--- config.mk ---
export PLATFORM = asap7
export DESIGN_NAME = ws2812_frame_ctrl
export DESIGN_NICKNAME = d
export VERILOG_FILES = /design/src/rtl/ws2812_pkg.sv /design/src/rtl/ws2812_pix_ram.sv /design/src/rtl/ws2812_frame_ctrl.sv
export SDC_FILE = /design/constraint.sdc
export NUM_CORES = 2
export LEC_CHECK = 0
export BUFFER_PORTS_ARGS = -buffer_cell BUFx2_ASAP7_75t_R
export CAP_MARGIN = 20
export CORE_MARGIN = 1
export CORE_UTILIZATION = 35
export CORNER = WC
export DETAILED_ROUTE_END_ITERATION = 7
export MAX_ROUTING_LAYER = M5
export SYNTH_ARGS = -nofsm -noshare
export SYNTH_HDL_FRONTEND = slang
export SYNTH_SLANG_ARGS = --single-unit
--- constraint.sdc ---
# times in ps, capacitances in fF
create_clock -name sys_clk -period 2740 [get_ports sys_clk]
set_input_delay 548 -clock sys_clk [delete_from_list [all_inputs] [get_ports sys_clk]]
set_output_delay 548 -clock sys_clk [all_outputs]
set_load 0.5 [all_outputs]
--- src/rtl/ws2812_pkg.sv ---
// Shared types and helpers for the WS2812 frame driver: FSM states, timing conversion, GRB packing, brightness scaling.
// Pure package, no latency or backpressure of its own.
package ws2812_pkg;

    typedef enum logic [1:0] {
        ST_IDLE,
        ST_LOAD,
        ST_SEND,
        ST_GAP
    } state_t;

    localparam int PIX_W = 24;

    function automatic int ns_to_cyc(input int clk_freq, input int ns);
        return clk_freq / 1_000_000 * ns / 1000;
    endfunction

    function automatic int us_to_cyc(input int clk_freq, input int us);
        return clk_freq / 1_000_000 * us;
    endfunction

    function automatic logic [PIX_W-1:0] pack_grb(input logic [7:0] r,
                                                   input logic [7:0] g,
                                                   input logic [7:0] b);
        return {g, r, b};
    endfunction

    // (c * (br + 1)) >> 8: 255 is the identity, 0 blanks the channel.
    function automatic logic [7:0] scale8(input logic [7:0] c, input logic [7:0] br);
        logic [15:0] prod;
        prod = {8'd0, c} * ({8'd0, br} + 16'd1);
        return 8'(prod >> 8);
    endfunction

    function automatic logic [PIX_W-1:0] scale_grb(input logic [PIX_W-1:0] grb,
                                                   input logic [7:0] br);
        return {scale8(grb[23:16], br), scale8(grb[15:8], br), scale8(grb[7:0], br)};
    endfunction

endpackage

--- src/rtl/ws2812_pix_ram.sv ---
// Pixel frame buffer: one write port, one registered read port, read-before-write.
// Read data valid one cycle after the address edge; never stalls.
module ws2812_pix_ram
    import ws2812_pkg::*;
#(
    parameter int DEPTH = 64,
    parameter int AW    = 6
) (
    input  logic             clk_i,
    input  logic             wr_en_i,
    input  logic [AW-1:0]    wr_addr_i,
    input  logic [PIX_W-1:0] wr_dat_i,
    input  logic [AW-1:0]    rd_addr_i,
    output logic [PIX_W-1:0] rd_dat_o
);

    logic [PIX_W-1:0] mem [DEPTH];
    logic [PIX_W-1:0] rd_q;

    // No reset: contents are meant to survive a logic reset.
    always_ff @(posedge clk_i) begin
        if (wr_en_i) begin
            mem[wr_addr_i] <= wr_dat_i;
        end
        rd_q <= mem[rd_addr_i];
    end

    assign rd_dat_o = rd_q;

endmodule

--- src/rtl/ws2812_frame_ctrl.sv ---
// WS2812 frame driver: buffers LED_NUM pixels, scales by brightness, serialises GRB MSB-first then holds the latch gap.
// LED line rises two edges after frame_start is taken; frame_start is ignored while busy, writes are always accepted.
module ws2812_frame_ctrl
    import ws2812_pkg::*;
#(
    parameter int CLK_FREQ = 50_000_000,
    parameter int LED_NUM  = 64,
    parameter int T0H_NS   = 400,
    parameter int T1H_NS   = 800,
    parameter int BIT_NS   = 1250,
    parameter int RST_US   = 280,
    localparam int AW      = (LED_NUM > 1) ? $clog2(LED_NUM) : 1
) (
    input  logic          sys_clk,
    input  logic          sys_rst_n,
    input  logic          wr_en,
    input  logic [AW-1:0] wr_addr,
    input  logic [7:0]    wr_r,
    input  logic [7:0]    wr_g,
    input  logic [7:0]    wr_b,
    input  logic [7:0]    brightness,
    input  logic          frame_start,
    output logic          busy,
    output logic          frame_done,
    output logic          led_data
);

    localparam int T0H_CYC = ns_to_cyc(CLK_FREQ, T0H_NS);
    localparam int T1H_CYC = ns_to_cyc(CLK_FREQ, T1H_NS);
    localparam int BIT_CYC = ns_to_cyc(CLK_FREQ, BIT_NS);
    localparam int RST_CYC = us_to_cyc(CLK_FREQ, RST_US);
    localparam int CW      = $clog2(RST_CYC + 1);

    localparam logic [CW-1:0] T0H_C    = CW'(T0H_CYC);
    localparam logic [CW-1:0] T1H_C    = CW'(T1H_CYC);
    localparam logic [CW-1:0] BIT_LAST = CW'(BIT_CYC - 1);
    localparam logic [CW-1:0] RST_LAST = CW'(RST_CYC - 1);
    localparam logic [AW-1:0] LAST_IDX = AW'(LED_NUM - 1);
    localparam logic [AW:0]   NUM_W    = (AW + 1)'(LED_NUM);

    state_t           state_q, state_d;
    logic [AW-1:0]    idx_q, idx_d;
    logic [4:0]       bit_q, bit_d;
    logic [CW-1:0]    cnt_q, cnt_d;
    logic [PIX_W-1:0] sh_q, sh_d;
    logic [7:0]       bri_q, bri_d;
    logic             led_q, led_d;
    logic             done_q, done_d;
    logic             byp_vld_q;
    logic [PIX_W-1:0] byp_dat_q;

    logic             wr_ok;
    logic [PIX_W-1:0] wr_dat;
    logic [PIX_W-1:0] ram_rd;
    logic [PIX_W-1:0] pix;
    logic [CW-1:0]    cnt_inc;
    logic [CW-1:0]    hi_len;

    assign wr_ok   = wr_en && ({1'b0, wr_addr} < NUM_W);
    assign wr_dat  = pack_grb(wr_r, wr_g, wr_b);
    assign cnt_inc = cnt_q + CW'(1);
    assign hi_len  = sh_q[PIX_W-1] ? T1H_C : T0H_C;

    // Read address follows next-state index so data is ready during LOAD.
    ws2812_pix_ram #(
        .DEPTH (LED_NUM),
        .AW    (AW)
    ) u_ram (
        .clk_i     (sys_clk),
        .wr_en_i   (wr_ok),
        .wr_addr_i (wr_addr),
        .wr_dat_i  (wr_dat),
        .rd_addr_i (idx_d),
        .rd_dat_o  (ram_rd)
    );

    // A write landing on the same edge as the RAM read would be missed by
    // the read-before-write port; forward it so "not yet loaded" holds.
    assign pix = byp_vld_q ? byp_dat_q : ram_rd;

    always_comb begin
        state_d = state_q;
        idx_d   = idx_q;
        bit_d   = bit_q;
        cnt_d   = cnt_q;
        sh_d    = sh_q;
        bri_d   = bri_q;
        led_d   = 1'b0;
        done_d  = 1'b0;
        case (state_q)
            ST_IDLE: begin
                if (frame_start) begin
                    bri_d   = brightness;
                    idx_d   = '0;
                    state_d = ST_LOAD;
                end
            end
            ST_LOAD: begin
                sh_d    = scale_grb(pix, bri_q);
                bit_d   = '0;
                cnt_d   = '0;
                led_d   = 1'b1;
                state_d = ST_SEND;
            end
            ST_SEND: begin
                if (cnt_q == BIT_LAST) begin
                    cnt_d = '0;
                    if (bit_q == 5'd23) begin
                        if (idx_q != LAST_IDX) begin
                            idx_d   = idx_q + AW'(1);
                            state_d = ST_LOAD;
                        end else begin
                            state_d = ST_GAP;
                        end
                    end else begin
                        bit_d = bit_q + 5'd1;
                        sh_d  = sh_q << 1;
                        led_d = 1'b1;
                    end
                end else begin
                    cnt_d = cnt_inc;
                    led_d = (cnt_inc < hi_len);
                end
            end
            ST_GAP: begin
                if (cnt_q == RST_LAST) begin
                    cnt_d   = '0;
                    done_d  = 1'b1;
                    state_d = ST_IDLE;
                end else begin
                    cnt_d = cnt_inc;
                end
            end
            default: state_d = ST_IDLE;
        endcase
    end

    always_ff @(posedge sys_clk or negedge sys_rst_n) begin
        if (!sys_rst_n) begin
            state_q   <= ST_IDLE;
            idx_q     <= '0;
            bit_q     <= '0;
            cnt_q     <= '0;
            sh_q      <= '0;
            bri_q     <= '0;
            led_q     <= 1'b0;
            done_q    <= 1'b0;
            byp_vld_q <= 1'b0;
            byp_dat_q <= '0;
        end else begin
            state_q   <= state_d;
            idx_q     <= idx_d;
            bit_q     <= bit_d;
            cnt_q     <= cnt_d;
            sh_q      <= sh_d;
            bri_q     <= bri_d;
            led_q     <= led_d;
            done_q    <= done_d;
            byp_vld_q <= wr_ok && (wr_addr == idx_d);
            byp_dat_q <= wr_dat;
        end
    end

    assign busy       = (state_q != ST_IDLE);
    assign frame_done = done_q;
    assign led_data   = led_q;

endmodule

==> summary.md <==
| Metric | Value |
|---|---|
| Outcome | finished with violations |
| Clock share of power | 0.179 |
| Register area | 487 um2 |
| Minimum clock period after layout | 1485 ps |
| Setup crit end kind | flip-flop |
| Syn. warnings | 1 |
| Fraction of layout cells with a size suffix above 1 | 0.252 |
| Final instance area | 1220 um2 |
| Placed inst area | 1160 um2 |
| PostCTS Resize Cnt | 0 |
| Top cell type by total area after synthesis | DFFHQNx1 |
| Critical Path Source Type | flip-flop |
| Top-count cell post-synth | AO21x1 |
| Hold endpoint | sh_q[18] |
| Comb pwr share | 0.537 |
| Vias | 81,100 |
| M4 wire length | 3150 um |
| Post-route insts no fill | 9,639 |
| Routed vias/inst | 8.42 |
| Synth Flop Type | DFFHQNx1 |
| Yosys cell types | 45 |
| DR WL/cell | 3.25 um |
| Sequential cell fraction of total power | 0.284 |
| Max cap viols | 0 |
| Routed length on M3 | 15,000 um |
| IO Count | 45 |
| Clock tree buffer depth | 3 |
| Synth cell count leaders | AO21x1 (1,968), NOR2x1 (1,593), DFFHQNx1 (1,560) |
| Drt pass-1 iters | 6 |
| Crit-path max FO | 133 |
| CTS Buf Count | 96 |
| First-pass GRT wire length | 44,800 um |
| R2R setup slack | 1255 ps |
| Worst Path Arrival | 1603 ps |
| DRC errors left | 0 |
| Leakage | 14,400 nW |
| Die Area | 3630 um2 |
| GPL Wtd Cong | 0.652 |
| CTS Root Cell | BUFx16f |
| Tcrit/Tclk final | 0.542 |
| Final setup skew | 19.8 ps |
| Worst VDD drop | 6.18 mV |
| Fillers | 15,100 |
| Psw | 0.978 mW |
| Layout overhead on the synthesized area | 2.42% |
| DRT antenna net count | 0 |
| HP Class | reg -> reg |
| Hold_sp | sh_q[18] |
| Area share of the largest cell type after synthesis | 0.383 |
| H-tree levels | 3 |
| Switching Share | 0.334 |
| Internal | 1.94 mW |
| Final max-slew violation count | 33 |
| Critical path class | reg -> reg |
| Cells after synthesis | 9,421 |
| Worst-Margin Slew | 342 ps |
| F_max | 0.673 GHz |
| Area occupied by multi-input gates | 625 um2 |
| Slew margin rel. | -0.0693 |
| Top post-synthesis cells by area | DFFHQNx1 (38%), AO21x1 (14%), NOR2x1 (12%) |
| # diodes | 0 |
| Worst EP required | 2858 ps |
| Initial Utilization | 0.352 |
| Post-synthesis register bit count | 1,646 |
| Final Hold Vio Count | 0 |
| CTS tree | built |
| CTS sink cnt | 1,646 |
| Post-CTS Setup Inserts | 0 |
| Total GRT Usage | 0.130 |
| Fin Hold WS | 82.3 ps |
| Violated checks | slew limit |
| WL M2 | 12,500 um |
| Routed WL | 31,300 um |
| Setup violators final | 0 |
| Register area share after synthesis | 0.410 |
| Die H | 60.3 um |
| Asr flop ratio synth | 0.0522 |
| Clock transition at path regs | 26 ps |
| Num rows | 215 |
| DR iter-0 viols | 1,793 |
| Core footprint | 3380 um2 |
| Port Buffers | 44 |
| # hold bufs at CTS | 0 |
| Reg-to-Reg Start | state_q[1] |
| Clk Latency, worst-skew pair | 152 ps |
| Largest net degree at the start of global routing | 134 |
| Hpwl dp | 19,200 um |
| RSZ-0062 raised after global routing | no |
| GRT overflow | 0 |
| RR Endpoint | u_ram.rd_dat_o[19] |
| Final #Nets | 9,051 |
| Post-Place Cells | 9,464 |
| Avg Cell Area, Syn | 0.126 um2 |
| Cell Pwr Density | 2410 nW/um2 |
| Setup TNS | 0 ps |
| Register-to-Register Path Depth | 16 |
| Vias in the first global route | 71,300 |
| Design Power | 2.93 mW |
| Die W | 60.3 um |
| Worst Hold Depth | 1 |
| Post-Syn Area | 1190 um2 |
==> cells in the final DEF, fill, tap and decap left out, types with 37 or more instances in the layout <==
| cell | netlist | final |
|---|---|---|
| TIEHIx1 | 1 | 86 |
| OR2x2 | 40 | 40 |
| INVx1 | 271 | 267 |
| OA211x2 | 464 | 464 |
| OA21x2 | 71 | 71 |
| XNOR2x2 | 80 | 80 |
| OR3x1 | 554 | 554 |
| AND3x1 | 66 | 66 |
| XOR2x2 | 37 | 37 |
| OAI21x1 | 42 | 42 |
| BUFx2 | 860 | 85 |
| BUFx24 | 0 | 89 |
| FAx1 | 94 | 94 |
| BUFx5 | 0 | 48 |
| AO21x1 | 1968 | 1968 |
| BUFx3 | 23 | 68 |
| NOR2x1 | 1593 | 1593 |
| NAND2x1 | 236 | 236 |
| AND2x2 | 1139 | 1139 |
| DFFASRHQNx1 | 86 | 86 |
| DFFHQNx1 | 1560 | 1560 |
==> worst max-delay path by stage <==
| stage | endpoint | startpoint |
|---|---|---|
| after floorplan | sh_q[4] | bri_q[1] |
| after detailed placement | u_ram.rd_dat_o[19] | frame_start |
| after global placement | u_ram.rd_dat_o[19] | frame_start |
| final | u_ram.rd_dat_o[19] | state_q[1] |
| after CTS | u_ram.rd_dat_o[19] | state_q[1] |
| after global routing | sh_q[20] | bri_q[1] |
==> area by class of cell <==
type,count,share of cell area
Tie cell,86,0.00309
Clock buffer,152,0.0407
Clock inverter,23,0.00280
Timing Repair Buffer,196,0.0147
Tap cell,647,0.0155
Sequential cell,1646,0.400
Multi-Input combinational cell,6617,0.513
Inverter,272,0.0100
==> per-stage QoR <==
stage                     setup slack [ps]  utilization
final                                 1255        0.360
after global routing                  1221        0.360
after CTS                             1287        0.360
after detailed placement              1160        0.345
after global placement                1173        0.345
after floorplan                       1422            -
==> routing by layer <==
metal  part of all wire  track usage  up-vias
M1                    -            -    30000
M2                 0.40        0.242    46200
M3                 0.48        0.205     4668
M4                 0.10       0.0245      299
M5                0.020       0.0144        0
M6                    0            -        0
M7                    0            -        -
==> state kept, by name, summed over array words and instances, names as in the netlist <==
name / count
idx_q: 6
frame_done: 1
led_data: 1
cnt_q: 14
u_ram.rd_dat_o: 24
bri_q: 8
u_ram.mem: 1536
state_q: 2
byp_vld_q: 1
bit_q: 5
sh_q: 24
byp_dat_q: 24
==> worst max-delay path: stages (launching register included) <==
cell	delay (ps)
DFFASRHQNx1	137
INVx1	103
NAND2x1	86
OR5x1	102
OR3x1	69
NAND3x2	97
INVx11	101
BUFx5	128
BUFx5	104
BUFx5	122
AND2x2	62
OR3x1	43
OA211x2	54
AO21x1	35
OA211x2	49
AOI211x1	39
AO221x1	51
==> power by group through the flow <==
stage,Sequential (mW),Clock (mW),Combinational (mW)
after floorplan,0.836,0,1.45
after global placement,0.849,0,1.55
after detailed placement,0.849,0,1.57
after CTS,0.834,0.527,1.57
after global routing,0.840,0.545,1.64
final,0.834,0.524,1.57
==> logic make-up after synthesis <==
| family | Yosys count | share of synthesized area |
|---|---|---|
| other | 1 | 0.0000368 |
| DFF | 1646 | 0.410 |
| buffers and inverters | 1157 | 0.0647 |
| xor gates and xnor gates | 117 | 0.0158 |
| adders and majority gates | 125 | 0.0196 |
| and+or+nand+nor | 3693 | 0.274 |
| AOI/OAI and AO/OA | 2682 | 0.216 |
(Power assumes the default switching activity.)
